[config.mk]
export PLATFORM = ihp-sg13g2
export DESIGN_NAME = fp16_processing_unit
export DESIGN_NICKNAME = d
export VERILOG_FILES = /design/src/rtl/fp16_pkg.sv /design/src/rtl/fp16_mant_mul.sv /design/src/rtl/fp16_processing_unit.sv
export SDC_FILE = /design/constraint.sdc
export NUM_CORES = 1
export LEC_CHECK = 0
export CORE_MARGIN = 20
export CORE_UTILIZATION = 25
export DETAILED_ROUTE_END_ITERATION = 6
export DONT_BUFFER_PORTS = 1
export HOLD_SLACK_MARGIN = 0.08
export SYNTH_ARGS = -nofsm -noshare
export SYNTH_HDL_FRONTEND = slang
export SYNTH_SLANG_ARGS = --single-unit
[constraint.sdc]
create_clock -name clk -period 1.93 [get_ports clk]
set_input_delay 0.0965 -clock clk [delete_from_list [all_inputs] [get_ports clk]]
set_output_delay 0.0965 -clock clk [all_outputs]
set_load 0.01 [all_outputs]
[src/rtl/fp16_pkg.sv]
// fp16_pkg: shared constants, FSM state type and FP16 field helpers for the
// FP16 processing unit and its mantissa multiplier.
package fp16_pkg;

    localparam int unsigned MANT_W = 11;            // significand incl. hidden bit
    localparam int unsigned EXP_W  = 5;
    localparam int unsigned BIAS   = 15;
    localparam int unsigned PROD_W = 2 * MANT_W;    // full significand product
    localparam int unsigned CNT_W  = $clog2(MANT_W + 1);

    localparam logic [15:0] QNAN    = 16'h7E00;
    localparam logic [15:0] POS_INF = 16'h7C00;

    typedef enum logic [2:0] {
        StIdle,
        StUnpack,
        StMult,
        StNorm,
        StDone
    } state_t;

    function automatic logic fp_sign(input logic [15:0] x);
        return x[15];
    endfunction

    function automatic logic [EXP_W-1:0] fp_exp(input logic [15:0] x);
        return x[14:10];
    endfunction

    function automatic logic [MANT_W-2:0] fp_frac(input logic [15:0] x);
        return x[9:0];
    endfunction

endpackage

[src/rtl/fp16_mant_mul.sv]
// fp16_mant_mul: sequential MANT_W x MANT_W shift-add multiplier, one
// multiplier bit per cycle.
//   clk, reset : clock and synchronous active-high reset
//   load       : start a new multiply with mcand/mplier
//   mcand      : multiplicand
//   mplier     : multiplier
//   busy       : iterations in progress
//   prod       : product, valid from the cycle after done
//   done       : high during the final iteration
module fp16_mant_mul
    import fp16_pkg::*;
(
    input  logic              clk,
    input  logic              reset,
    input  logic              load,
    input  logic [MANT_W-1:0] mcand,
    input  logic [MANT_W-1:0] mplier,
    output logic              busy,
    output logic [PROD_W-1:0] prod,
    output logic              done
);

    logic [PROD_W-1:0] acc_q;
    logic [PROD_W-1:0] mc_q;
    logic [MANT_W-1:0] mp_q;
    logic [CNT_W-1:0]  cnt_q;
    logic              busy_q;

    always_ff @(posedge clk) begin
        if (reset) begin
            acc_q  <= '0;
            mc_q   <= '0;
            mp_q   <= '0;
            cnt_q  <= '0;
            busy_q <= 1'b0;
        end else if (load) begin
            acc_q  <= '0;
            mc_q   <= PROD_W'(mcand);
            mp_q   <= mplier;
            cnt_q  <= CNT_W'(MANT_W);
            busy_q <= 1'b1;
        end else if (busy_q) begin
            if (mp_q[0]) begin
                acc_q <= acc_q + mc_q;
            end
            mc_q  <= mc_q << 1;
            mp_q  <= mp_q >> 1;
            cnt_q <= cnt_q - 1'b1;
            if (cnt_q == CNT_W'(1)) begin
                busy_q <= 1'b0;
            end
        end
    end

    assign busy = busy_q;
    assign prod = acc_q;
    assign done = busy_q && (cnt_q == CNT_W'(1));

endmodule

[src/rtl/fp16_processing_unit.sv]
// fp16_processing_unit: multi-cycle FP16 multiplier, P = a * b with
// round-to-nearest-even. Subnormal inputs read as zero, subnormal results
// flush to zero.
//   clk, reset : clock and synchronous active-high reset
//   start      : level request, sampled only while idle
//   a, b       : FP16 operands, captured when start is accepted
//   P          : registered product, holds until the next completion
//   ready      : one-cycle pulse, P valid in the same cycle
module fp16_processing_unit
    import fp16_pkg::*;
(
    input  logic        clk,
    input  logic        reset,
    input  logic        start,
    input  logic [15:0] a,
    input  logic [15:0] b,
    output logic [15:0] P,
    output logic        ready
);

    state_t state_q, state_d;

    logic [15:0]       a_q, b_q;
    logic              sign_q;
    logic signed [6:0] exp_q;
    logic              special_q;
    logic [15:0]       special_val_q;
    logic [15:0]       p_q;

    logic              mul_load, mul_busy, mul_done;
    logic [PROD_W-1:0] mul_prod;

    // Operand classification
    logic [EXP_W-1:0] ea, eb;
    logic [9:0]       fa, fb;
    logic             zero_a, zero_b, inf_a, inf_b, nan_a, nan_b, sign_r;
    logic             special_c;
    logic [15:0]      special_val_c;

    always_comb begin
        ea     = fp_exp(a_q);
        eb     = fp_exp(b_q);
        fa     = fp_frac(a_q);
        fb     = fp_frac(b_q);
        sign_r = fp_sign(a_q) ^ fp_sign(b_q);
        zero_a = (ea == '0);
        zero_b = (eb == '0);
        inf_a  = (ea == '1) && (fa == '0);
        inf_b  = (eb == '1) && (fb == '0);
        nan_a  = (ea == '1) && (fa != '0);
        nan_b  = (eb == '1) && (fb != '0);
        special_c     = 1'b1;
        special_val_c = QNAN;
        if (nan_a || nan_b || (inf_a && zero_b) || (inf_b && zero_a)) begin
            special_val_c = QNAN;
        end else if (inf_a || inf_b) begin
            special_val_c = {sign_r, POS_INF[14:0]};
        end else if (zero_a || zero_b) begin
            special_val_c = {sign_r, 15'h0};
        end else begin
            special_c = 1'b0;
        end
    end

    // Normalise and round
    logic              hi, guard, sticky, round_up;
    logic [9:0]        frac_t;
    logic [11:0]       mant_r;
    logic signed [6:0] exp_n;
    logic [15:0]       result;

    always_comb begin
        hi = mul_prod[PROD_W-1];
        if (hi) begin
            frac_t = mul_prod[20:11];
            guard  = mul_prod[10];
            sticky = |mul_prod[9:0];
        end else begin
            frac_t = mul_prod[19:10];
            guard  = mul_prod[9];
            sticky = |mul_prod[8:0];
        end
        round_up = guard && (sticky || frac_t[0]);
        mant_r   = {2'b01, frac_t} + 12'(round_up);
        // On rounding carry-out mant_r is 12'h800, so its low fraction bits are already zero.
        exp_n    = exp_q + 7'(hi) + 7'(mant_r[11]);
        if (special_q) begin
            result = special_val_q;
        end else if (exp_n >= 7'sd31) begin
            result = {sign_q, POS_INF[14:0]};
        end else if (exp_n <= 7'sd0) begin
            result = {sign_q, 15'h0};
        end else begin
            result = {sign_q, exp_n[4:0], mant_r[9:0]};
        end
    end

    // FSM state register
    always_ff @(posedge clk) begin
        if (reset) begin
            state_q <= StIdle;
        end else begin
            state_q <= state_d;
        end
    end

    // FSM next state
    always_comb begin
        state_d = state_q;
        unique case (state_q)
            StIdle:   if (start) state_d = StUnpack;
            StUnpack: state_d = StMult;
            StMult:   if (mul_done) state_d = StNorm;
            StNorm:   state_d = StDone;
            StDone:   state_d = StIdle;
            default:  state_d = StIdle;
        endcase
    end

    // FSM outputs
    always_comb begin
        mul_load = (state_q == StUnpack) && !mul_busy;
        ready    = (state_q == StDone);
    end

    // Datapath registers
    always_ff @(posedge clk) begin
        if (reset) begin
            a_q           <= '0;
            b_q           <= '0;
            sign_q        <= 1'b0;
            exp_q         <= '0;
            special_q     <= 1'b0;
            special_val_q <= '0;
            p_q           <= '0;
        end else begin
            if (state_q == StIdle && start) begin
                a_q <= a;
                b_q <= b;
            end
            if (state_q == StUnpack) begin
                sign_q        <= sign_r;
                exp_q         <= 7'({2'b00, ea}) + 7'({2'b00, eb}) - 7'(BIAS);
                special_q     <= special_c;
                special_val_q <= special_val_c;
            end
            if (state_q == StNorm) begin
                p_q <= result;
            end
        end
    end

    assign P = p_q;

    fp16_mant_mul u_mant_mul (
        .clk    (clk),
        .reset  (reset),
        .load   (mul_load),
        .mcand  ({~zero_a, fa}),
        .mplier ({~zero_b, fb}),
        .busy   (mul_busy),
        .prod   (mul_prod),
        .done   (mul_done)
    );

endmodule

==> impl_metrics.tcl, run 1 <==
set metrics [dict create \
    status "finished with violations" \
    violations "fanout limit, setup timing" \
    tritoncts "built" \
    dieArea_um2 75710 \
    netlist_top_cells_area "dfrbpq_1, a21oi_1, nand2_1" \
    overflow 0 \
    portBuffers 0 \
    hp-start "reset" \
    fmax_ghz 0.5153 \
    cts-root-buf "buf_8" \
    ioPinCount 52 \
    cts_sinks 123 \
    die_w_um 275.2 \
    reg2reg_slack_ps -10 \
    dp.cells 1109 \
    ys_types 36 \
    worst_slack_ps -10.44 \
    synth-seq-cells 123 \
    final_common_cell "nand2_1" \
    arrival_ps 2190 \
    cts_buffers 49 \
    nWellTaps 0 \
    rows 61 \
    r2r_start "u_mant_mul.prod[8]$_SDFFE_PP0P_" \
    worstMarginPinSlew_ps 337.9 \
    cts_buffer_depth 3 \
    slew_viol_final 0 \
    synth_cells 963 \
    via_per_inst 5.696 \
    globalplace.congestion 0.4982 \
    wl_mm 28.52 \
    required_ps 2180 \
    clkLatencyLatePin_ps 370 \
    area_delta_synth_final_pct 28.69 \
    crit_path_start_kind "flip-flop" \
    synth_ff_type "dfrbpq_1" \
    r2r_cells 16 \
    first_pass_iters 4 \
    rsz0062_at_grt "yes" \
    wl_metal2_mm 15.35 \
    final_cell_mix "nand2_1, nor2_1, a21oi_1, tiehi, buf_1" \
    diodes 0 \
    finalHoldViolations 0 \
    grt_max_degree 57 \
    hold_end "a_q[15]$_SDFFE_PP0P_" \
    crit_type "flip-flop to flip-flop" \
    dp_slack_ps -98.47 \
    end_kind "flip-flop" \
    synth_top_area_share_pct 43.59 \
    setup_violations 1 \
    synth_top_area_cell "dfrbpq_1" \
    initial_utilization_pct 25.54 \
    avgSynthCellArea_um2 14.36 \
    drv_fanout 1 \
    vias 7194 \
    nets 1294 \
    drc 0 \
    floorplan.core_area_um2 54120 \
    r2r_end "u_mant_mul.prod[13]$_SDFFE_PP0P_" \
    min_path_cells 2 \
    powerDensity_nw_per_um2 428.0 \
    wl_per_cell_um 22.58 \
    postRouteAntennaNets 0 \
    wl_metal3_mm 12.32 \
    dieHeight_um 275.2 \
    grt_pass1_wl_mm 44.62 \
    grtUsageTotal_pct 4.875 \
    hpwl_mm 20.11 \
    max-vdd-ir-drop_mv 5.296 \
    drv_cap 0 \
    fin_skew_ps 4.693 \
    metal4_length_um 845 \
    instances_no_fill 1263 \
    cts.clk_slew.worst_paths_ps 30 \
    htreeDepth 5 \
    syn_area_um2 13820 \
    antenna_found_initial 0 \
    finalCritPeriodShare_pct 100.5 \
    ys_warn_count 1 \
    drive_gt1_share_pct 8.472 \
    synth_seq_area_share_pct 43.59 \
    cp_max_fo 4 \
    post-route-min-period_ps 1940 \
    power.leakage_nw 2371 \
    finish.utilization_pct 32.87 \
    relSlewSlack_pct 86.53 \
    grt_pass1_vias 7103 \
    drt_iter0_markers 416 \
    min_path_type "input pin to flip-flop" \
]
[worst max path at each step]
| stage | cells past startpoint | endpoint | slack [ps] | startpoint |
|---|---|---|---|---|
| global route | 16 | u_mant_mul.prod[13]$_SDFFE_PP0P_ | -140 | u_mant_mul.prod[8]$_SDFFE_PP0P_ |
| detailed placement | 12 | u_mant_mul.prod[17]$_SDFFE_PP0P_ | -100 | u_mant_mul.mc_q[2]$_SDFFE_PP0P_ |
| global placement | 11 | u_mant_mul.prod[21]$_SDFFE_PP0P_ | 7 | u_mant_mul.mc_q[2]$_SDFFE_PP0P_ |
| finish | 16 | u_mant_mul.prod[13]$_SDFFE_PP0P_ | -10 | u_mant_mul.prod[8]$_SDFFE_PP0P_ |
| floorplan | 15 | P[3]$_SDFFE_PP0P_ | -60 | u_mant_mul.prod[10]$_SDFFE_PP0P_ |
| CTS | 11 | P[1]$_SDFFE_PP0P_ | 2 | u_mant_mul.prod[21]$_SDFFE_PP0P_ |
[state kept, by name, summed over array words and instances (netlist names)]
| name | flops |
|---|---|
| u_mant_mul.busy | 1 |
| special_q | 1 |
| exp_q | 7 |
| u_mant_mul.cnt_q | 4 |
| b_q | 16 |
| u_mant_mul.prod | 22 |
| a_q | 16 |
| state_q | 3 |
| P | 16 |
| u_mant_mul.mp_q | 11 |
| sign_q | 1 |
| special_val_q | 3 |
| u_mant_mul.mc_q | 22 |
[cells in the mapped netlist, types with 4 or more instances]
master / count
and3_1: 8
nand3_1: 15
nand2b_1: 7
nand3b_1: 9
buf_1: 63
xnor2_1: 39
nor2_1: 128
a22oi_1: 11
and2_1: 28
o21ai_1: 55
inv_1: 32
or3_1: 6
mux2_1: 16
buf_8: 5
nand4_1: 15
a21oi_1: 129
nand2_1: 144
buf_2: 14
nor4_1: 17
nor2b_1: 7
a21o_1: 14
dfrbpq_1: 123
a221oi_1: 8
or2_1: 5
nor3_1: 30
buf_4: 7
xor2_1: 12
a21oi_2: 4
[power breakdown]
part | internal (mW) | switching [mW]
clock network | 2.47 | 0.983
logic | 0.233 | 0.279
registers | 3.58 | 0.0667
[per-layer routing]
| metal | vias to the layer above | share of wire (%) | GRT usage [%] |
|---|---|---|---|
| Metal1 | 3810 | - | - |
| Metal2 | 3233 | 54 | 12.43 |
| Metal3 | 151 | 43 | 7.544 |
| Metal4 | 0 | 3.0 | 0.03944 |
| Metal5 | - | 0 | 0 |
[what timing repair did]
item | 4_1_cts | 5_1_grt
hold buffers | 69 | 0
pin swaps | 3 | 36
gates resized for setup | 3 | 36
endpoints found under the setup margin | 7 | 24
hold endpoints to repair | 82 | 0
setup buffers | 5 | 16
[critical path: stages, from the launching register on]
cell	delay [ps]
dfrbpq_1	180
xor2_1	140
nand4_1	120
buf_2	120
nor3_2	80
a221oi_1	90
buf_2	120
buf_8	80
a21oi_2	90
nor3_2	60
o21ai_1	130
buf_2	120
o21ai_1	80
buf_1	80
and3_1	80
nor3_2	90
mux2_1	170
[cell type report]
cell class	count	area [um^2]
fill	3521	36330
multi-input combinational	717	6869
sequential	123	6046
timing repair buffer	213	2270
clock buffer	50	1511
tie	123	892.7
inverter	32	174.2
clock inverter	5	27.22
[per-stage QoR]
step | total power, mW | area, um^2 | setup TNS [ps] | hold slack (ps)
after floorplan | 3.954 | 14720 | -310.9 | 202.3
after global placement | 4.044 | 14720 | 0 | 196.7
after detailed placement | 4.053 | 14720 | -402.5 | 192.4
after CTS | 7.637 | 17450 | 0 | 148.8
after global routing | 7.847 | 17790 | -881.1 | 164.4
final | 7.613 | 17790 | -10.44 | 161.6
[kinds of logic after synthesis]
family          count (synthesis)  share of synthesized area, %
compound gates                221                         15.49
xor+xnor                       51                         5.355
buf+inv                       122                         7.403
flops                         123                         43.59
mux                            17                         2.244
other cells                     1                       0.05250
simple gates                  428                         25.87
(Power assumes the default switching activity.)
==> inputs of run 2 (changes only) <==
--- a/config.mk
+++ b/config.mk
@@ -7,6 +7,7 @@
 export LEC_CHECK = 0
 export CORE_MARGIN = 20
 export CORE_UTILIZATION = 25
+export CTS_BUF_LIST = sg13g2_buf_4 sg13g2_buf_8
 export DETAILED_ROUTE_END_ITERATION = 6
 export DONT_BUFFER_PORTS = 1
 export HOLD_SLACK_MARGIN = 0.08
==> impl_metrics.tcl, run 2 (synthesis results as in run 1) <==
set metrics [dict create \
    wl_metal2_mm 15.39 \
    cpPeakStageDelay_ps 180 \
    grt_max_degree 50 \
    min_path_type "input pin to flip-flop" \
    cts_buffer_depth 3 \
    dieArea_um2 75710 \
    wl_mm 28.39 \
    grt_pass1_vias 7113 \
    grtUsagemetal4_pct 0.01127 \
    fmax_ghz 0.5078 \
    finalHoldViolations 0 \
    postRouteAntennaNets 0 \
    seqCellArea_um2 6046 \
    min_path_cells 3 \
    drt_iter0_markers 355 \
    cts_buffers 49 \
    worstMarginPinSlew_ps 347.7 \
    dieHeight_um 275.2 \
    hpwl_mm 20.11 \
    antenna_found_initial 0 \
    metal4_length_um 700 \
    htreeDepth 5 \
    overflow 0 \
    cp_max_fo 4 \
    reg2reg_slack_ps -40 \
    max-vdd-ir-drop_mv 7.781 \
    setup_violations 1 \
    multi_input_area_um2 6878 \
    portBuffers 0 \
    floorplan.core_area_um2 54120 \
    nets 1292 \
    rsz0062_at_grt "yes" \
    cts.clk_slew.worst_paths_ps 30 \
    via_per_inst 5.640 \
    grt_pass1_wl_mm 44.60 \
    finalCritPeriodShare_pct 102.0 \
    gr-usage-metal3_pct 7.642 \
    crit_type "flip-flop to flip-flop" \
    powerDensity_nw_per_um2 396.0 \
    rows 61 \
    slowest_stage "dfrbpq_1" \
    cts_sinks 123 \
    globalplace.congestion 0.4982 \
    r2r_start "u_mant_mul.prod[8]$_SDFFE_PP0P_" \
    initial_utilization_pct 25.54 \
    slew_viol_final 0 \
    wl_metal3_mm 12.30 \
    crit_chain "xor2_1, nand4_1, buf_2, nor3_2, a221oi_1, buf_2, buf_8, a21oi_2, nor3_2, o21ai_1, buf_2, o21ai_1, buf_1, and3_1, nor3_2, mux2_1" \
    final_common_cell "nand2_1" \
    worst_slack_ps -39.14 \
    r2r_end "u_mant_mul.prod[13]$_SDFFE_PP0P_" \
    nWellTaps 0 \
    r2r_cells 16 \
    drc 0 \
    grt_util_metal2_pct 12.30 \
    tritoncts "built" \
    n_fill_cell 3560 \
    power.leakage_nw 2380 \
    final_cell_mix "nand2_1, nor2_1, a21oi_1, tiehi, buf_1" \
    arrival_ps 2160 \
    grtUsageTotal_pct 4.868 \
    top_usage_layer "Metal2" \
    ioPinCount 52 \
    required_ps 2120 \
    place_area_um2 14720 \
    hp-start "reset" \
    drv_fanout 1 \
    crit_path_start_kind "flip-flop" \
    cts-root-buf "buf_8" \
    status "finished with violations" \
    vias 7112 \
    first_pass_iters 5 \
    design_area_um2 17430 \
    drv_cap 0 \
    setup_tns_ps -39.14 \
    drive_gt1_share_pct 8.644 \
    end_kind "flip-flop" \
    die_w_um 275.2 \
    post-route-min-period_ps 1969 \
    diodes 0 \
    instances_no_fill 1261 \
    wl_per_cell_um 22.51 \
    clkLatencyLatePin_ps 310 \
    violations "fanout limit, setup timing" \
    relSlewSlack_pct 86.13 \
    area_delta_synth_final_pct 26.05 \
    fin_skew_ps 6.468 \
    dp.cells 1109 \
    hold_end "u_mant_mul.prod[9]$_SDFFE_PP0P_" \
]
-- run 2: cell type report --
| type | instances | area share, % |
|---|---|---|
| multi-input cells | 717 | 39.47 |
| flip-flops and latches | 123 | 34.69 |
| repair buffers | 211 | 12.89 |
| clock buffers | 49 | 6.633 |
| tie cells | 123 | 5.123 |
| inverters | 32 | 0.9996 |
| clock inverters | 6 | 0.1874 |
-- run 2: how the worst max path moves through the flow --
| stage | startpoint | to | slack, ps | depth (start not counted) |
|---|---|---|---|---|
| 2_1_floorplan | u_mant_mul.prod[10]$_SDFFE_PP0P_ | P[3]$_SDFFE_PP0P_ | -60 | 15 |
| 3_3_place_gp | u_mant_mul.mc_q[2]$_SDFFE_PP0P_ | u_mant_mul.prod[21]$_SDFFE_PP0P_ | 7 | 11 |
| 3_5_place_dp | u_mant_mul.mc_q[2]$_SDFFE_PP0P_ | u_mant_mul.prod[17]$_SDFFE_PP0P_ | -100 | 12 |
| 4_1_cts | u_mant_mul.prod[21]$_SDFFE_PP0P_ | P[1]$_SDFFE_PP0P_ | 0.3 | 11 |
| 5_1_grt | u_mant_mul.prod[3]$_SDFFE_PP0P_ | u_mant_mul.prod[13]$_SDFFE_PP0P_ | -150 | 14 |
| 6_report | u_mant_mul.prod[8]$_SDFFE_PP0P_ | u_mant_mul.prod[13]$_SDFFE_PP0P_ | -40 | 16 |
-- run 2: metal layers --
metal / vias up / part of all wire, %
Metal1: 3809 / -
Metal2: 3160 / 54
Metal3: 143 / 43
Metal4: 0 / 2.5
Metal5: - / 0
-- run 2: critical path, delay by kind of cell, from the launching register on --
kind            cells  cell delay (ps)
flops               1              180
xor+xnor            1              140
mux                 1              180
simple gates        5              460
buf+inv             5              520
compound gates      4              390
-- run 2: through the flow --
step	hold slack (ps)	setup slack, ps	power [mW]	util [%]
final	108.3	-39.14	6.901	32.20
after global routing	168.7	-152.1	7.131	32.20
after CTS	140.0	0.3344	6.917	31.56
after detailed placement	192.4	-98.47	4.053	27.20
after global placement	196.7	6.877	4.044	27.20
after floorplan	202.3	-62.06	3.954	-
-- run 2: timing repair --
item                                    CTS  global route
pin swaps                                 3            36
setup buffers                             5            15
endpoints found under the setup margin    7            24
hold buffers                             68             0
resized for setup                         3            38
endpoints found under the hold margin    81             0
-- run 2: power by group --
| group | switching (mW) | internal (mW) | total, mW |
|---|---|---|---|
| Sequential | 0.0664 | 3.58 | 3.65 |
| Combinational | 0.276 | 0.231 | 0.507 |
| Clock | 0.880 | 1.86 | 2.74 |
| Total | 1.22 | 5.68 | 6.90 |
==> inputs of run 3 (changes only) <==
--- a/config.mk
+++ b/config.mk
@@ -5,12 +5,13 @@
 export SDC_FILE = /design/constraint.sdc
 export NUM_CORES = 1
 export LEC_CHECK = 0
+export BUFFER_PORTS_ARGS = -buffer_cell sg13g2_buf_4
 export CORE_MARGIN = 20
 export CORE_UTILIZATION = 25
 export CTS_BUF_LIST = sg13g2_buf_4 sg13g2_buf_8
 export DETAILED_ROUTE_END_ITERATION = 6
-export DONT_BUFFER_PORTS = 1
 export HOLD_SLACK_MARGIN = 0.08
+export SETUP_SLACK_MARGIN = 0.05
 export SYNTH_ARGS = -nofsm -noshare
 export SYNTH_HDL_FRONTEND = slang
 export SYNTH_SLANG_ARGS = --single-unit
==> impl_metrics.tcl, run 3 (synthesis results as in run 1) <==
set metrics [dict create \
    metal4_length_um 646 \
    cts_buffer_depth 3 \
    path_common_cell "nand4_1" \
    first_pass_iters 4 \
    drc 0 \
    wl_metal2_mm 14.78 \
    setup_tns_ps 0 \
    cts.clk_slew.worst_paths_ps 20 \
    setup_violations 0 \
    grt_pass1_wl_mm 45.07 \
    cts-root-buf "buf_8" \
    via_per_inst 5.575 \
    fmax_ghz 0.5210 \
    dp_slack_ps -34.81 \
    wl_mm 27.61 \
    postRouteAntennaNets 0 \
    vias 7170 \
    slowest_stage "or4_1" \
    ioPinCount 52 \
    drive_gt1_share_pct 12.29 \
    floorplan.core_area_um2 54120 \
    relSlewSlack_pct 86.43 \
    final_common_cell "nand2_1" \
    arrival_ps 2100 \
    crit_path_end "u_mant_mul.prod[21]$_SDFFE_PP0P_" \
    slew_viol_final 0 \
    overflow 0 \
    cp_max_fo 6 \
    initial_utilization_pct 25.54 \
    drt_iter0_markers 267 \
    cts_sinks 123 \
    die_w_um 275.2 \
    crit_start "u_mant_mul.prod[12]$_SDFFE_PP0P_" \
    seqCellArea_um2 6044 \
    required_ps 2110 \
    worstMarginPinSlew_ps 340.3 \
    grt_pass1_vias 7384 \
    grtUsageTotal_pct 4.831 \
    clkLatencyLatePin_ps 300 \
    min_path_type "flip-flop to flip-flop" \
    n_fill_cell 3622 \
    hold_slack_ps 301.4 \
    portBuffers 51 \
    place_area_um2 15630 \
    antenna_found_initial 0 \
    crit_type "flip-flop to flip-flop" \
    crit_path_start_kind "flip-flop" \
    end_kind "flip-flop" \
    wl_metal3_mm 12.17 \
    reg2reg_slack_ps 10 \
    power.leakage_nw 2356 \
    status "finished with violations" \
    finalCritPeriodShare_pct 99.46 \
    drv_cap 0 \
    crit_chain "xor2_1, o21ai_1, nor4_1, buf_1, nand3_1, nand4_1, nand4_1, a221oi_1, buf_2, nor4_2, or4_1, mux2_1" \
    multi_input_area_um2 6853 \
    drv_fanout 1 \
    htreeDepth 5 \
    r2r_end "u_mant_mul.prod[21]$_SDFFE_PP0P_" \
    wl_per_cell_um 21.47 \
    hpwl_mm 20.76 \
    cpPeakStageDelay_ps 230 \
    nWellTaps 0 \
    violations "fanout limit" \
    dieArea_um2 75710 \
    finalHoldViolations 0 \
    max-vdd-ir-drop_mv 11.43 \
    globalplace.congestion 0.4989 \
    nets 1317 \
    design_area_um2 17670 \
    cts_buffers 49 \
    r2r_start "u_mant_mul.prod[12]$_SDFFE_PP0P_" \
    powerDensity_nw_per_um2 391.4 \
    rows 61 \
    tritoncts "built" \
    grt_max_degree 17 \
    final_cell_mix "nand2_1, buf_1, nor2_1, a21oi_1, tiehi" \
    r2r_cells 12 \
    worst_slack_ps 10.51 \
    rsz0062_at_grt "yes" \
    fin_skew_ps 12.70 \
    area_delta_synth_final_pct 27.82 \
    dieHeight_um 275.2 \
    diodes 0 \
    post-route-min-period_ps 1919 \
]
## run 3: worst min path at each step
| stage | from | end | slack, ps | cells past startpoint |
|---|---|---|---|---|
| after floorplan | a[0] | a_q[0]$_SDFFE_PP0P_ | 200 | 2 |
| after global placement | reset | P[15]$_SDFFE_PP0P_ | 240 | 2 |
| after detailed placement | reset | P[15]$_SDFFE_PP0P_ | 240 | 2 |
| after CTS | u_mant_mul.mp_q[10]$_SDFFE_PP0P_ | u_mant_mul.mp_q[9]$_SDFFE_PP0P_ | 300 | 2 |
| after global routing | reset | P[15]$_SDFFE_PP0P_ | 300 | 3 |
| final | sign_q$_SDFFE_PP0P_ | sign_q$_SDFFE_PP0P_ | 300 | 2 |
## run 3: metal layers
metal	part of all wire [%]	global-route usage, %	vias up
Metal1	-	-	3862
Metal2	54	11.84	3191
Metal3	44	7.886	114
Metal4	2.3	0	3
Metal5	0.047	0	-
## run 3: repair_timing
item                       in CTS  in global routing
setup buffers                   5                 12
setup endpoints to repair       6                 21
hold buffers                   34                  0
resized for setup              14                 24
pin swaps                      16                 26
hold endpoints to repair       34                  0
## run 3: critical path, delay by kind of cell, from the launching register on
kind / cells / cell delay (ps)
simple gates: 6 / 770
xor+xnor: 1 / 130
compound gates: 2 / 270
buf+inv: 2 / 290
flops: 1 / 210
mux: 1 / 140
## run 3: cell type report
| cell class | instances | area share [%] |
|---|---|---|
| multi-input cells | 717 | 38.78 |
| inverters | 32 | 0.9857 |
| tie cells | 123 | 5.052 |
| repair buffers | 236 | 14.25 |
| clock inverters | 6 | 0.1848 |
| flip-flops and latches | 123 | 34.20 |
| clock buffers | 49 | 6.541 |
## run 3: power breakdown
| part | switching (mW) | total (mW) | internal, mW |
|---|---|---|---|
| logic | 0.283 | 0.500 | 0.217 |
| clock network | 0.906 | 2.77 | 1.86 |
| registers | 0.0630 | 3.65 | 3.58 |
| total | 1.25 | 6.92 | 5.66 |
## run 3: stage by stage
step,total power [mW],instances,utilization (%)
6_report,6.916,1286,32.65
5_1_grt,7.159,1286,32.65
4_1_cts,6.945,1274,32.29
3_5_place_dp,4.118,1180,28.88
3_3_place_gp,4.113,1180,28.88
2_1_floorplan,3.954,1085,-
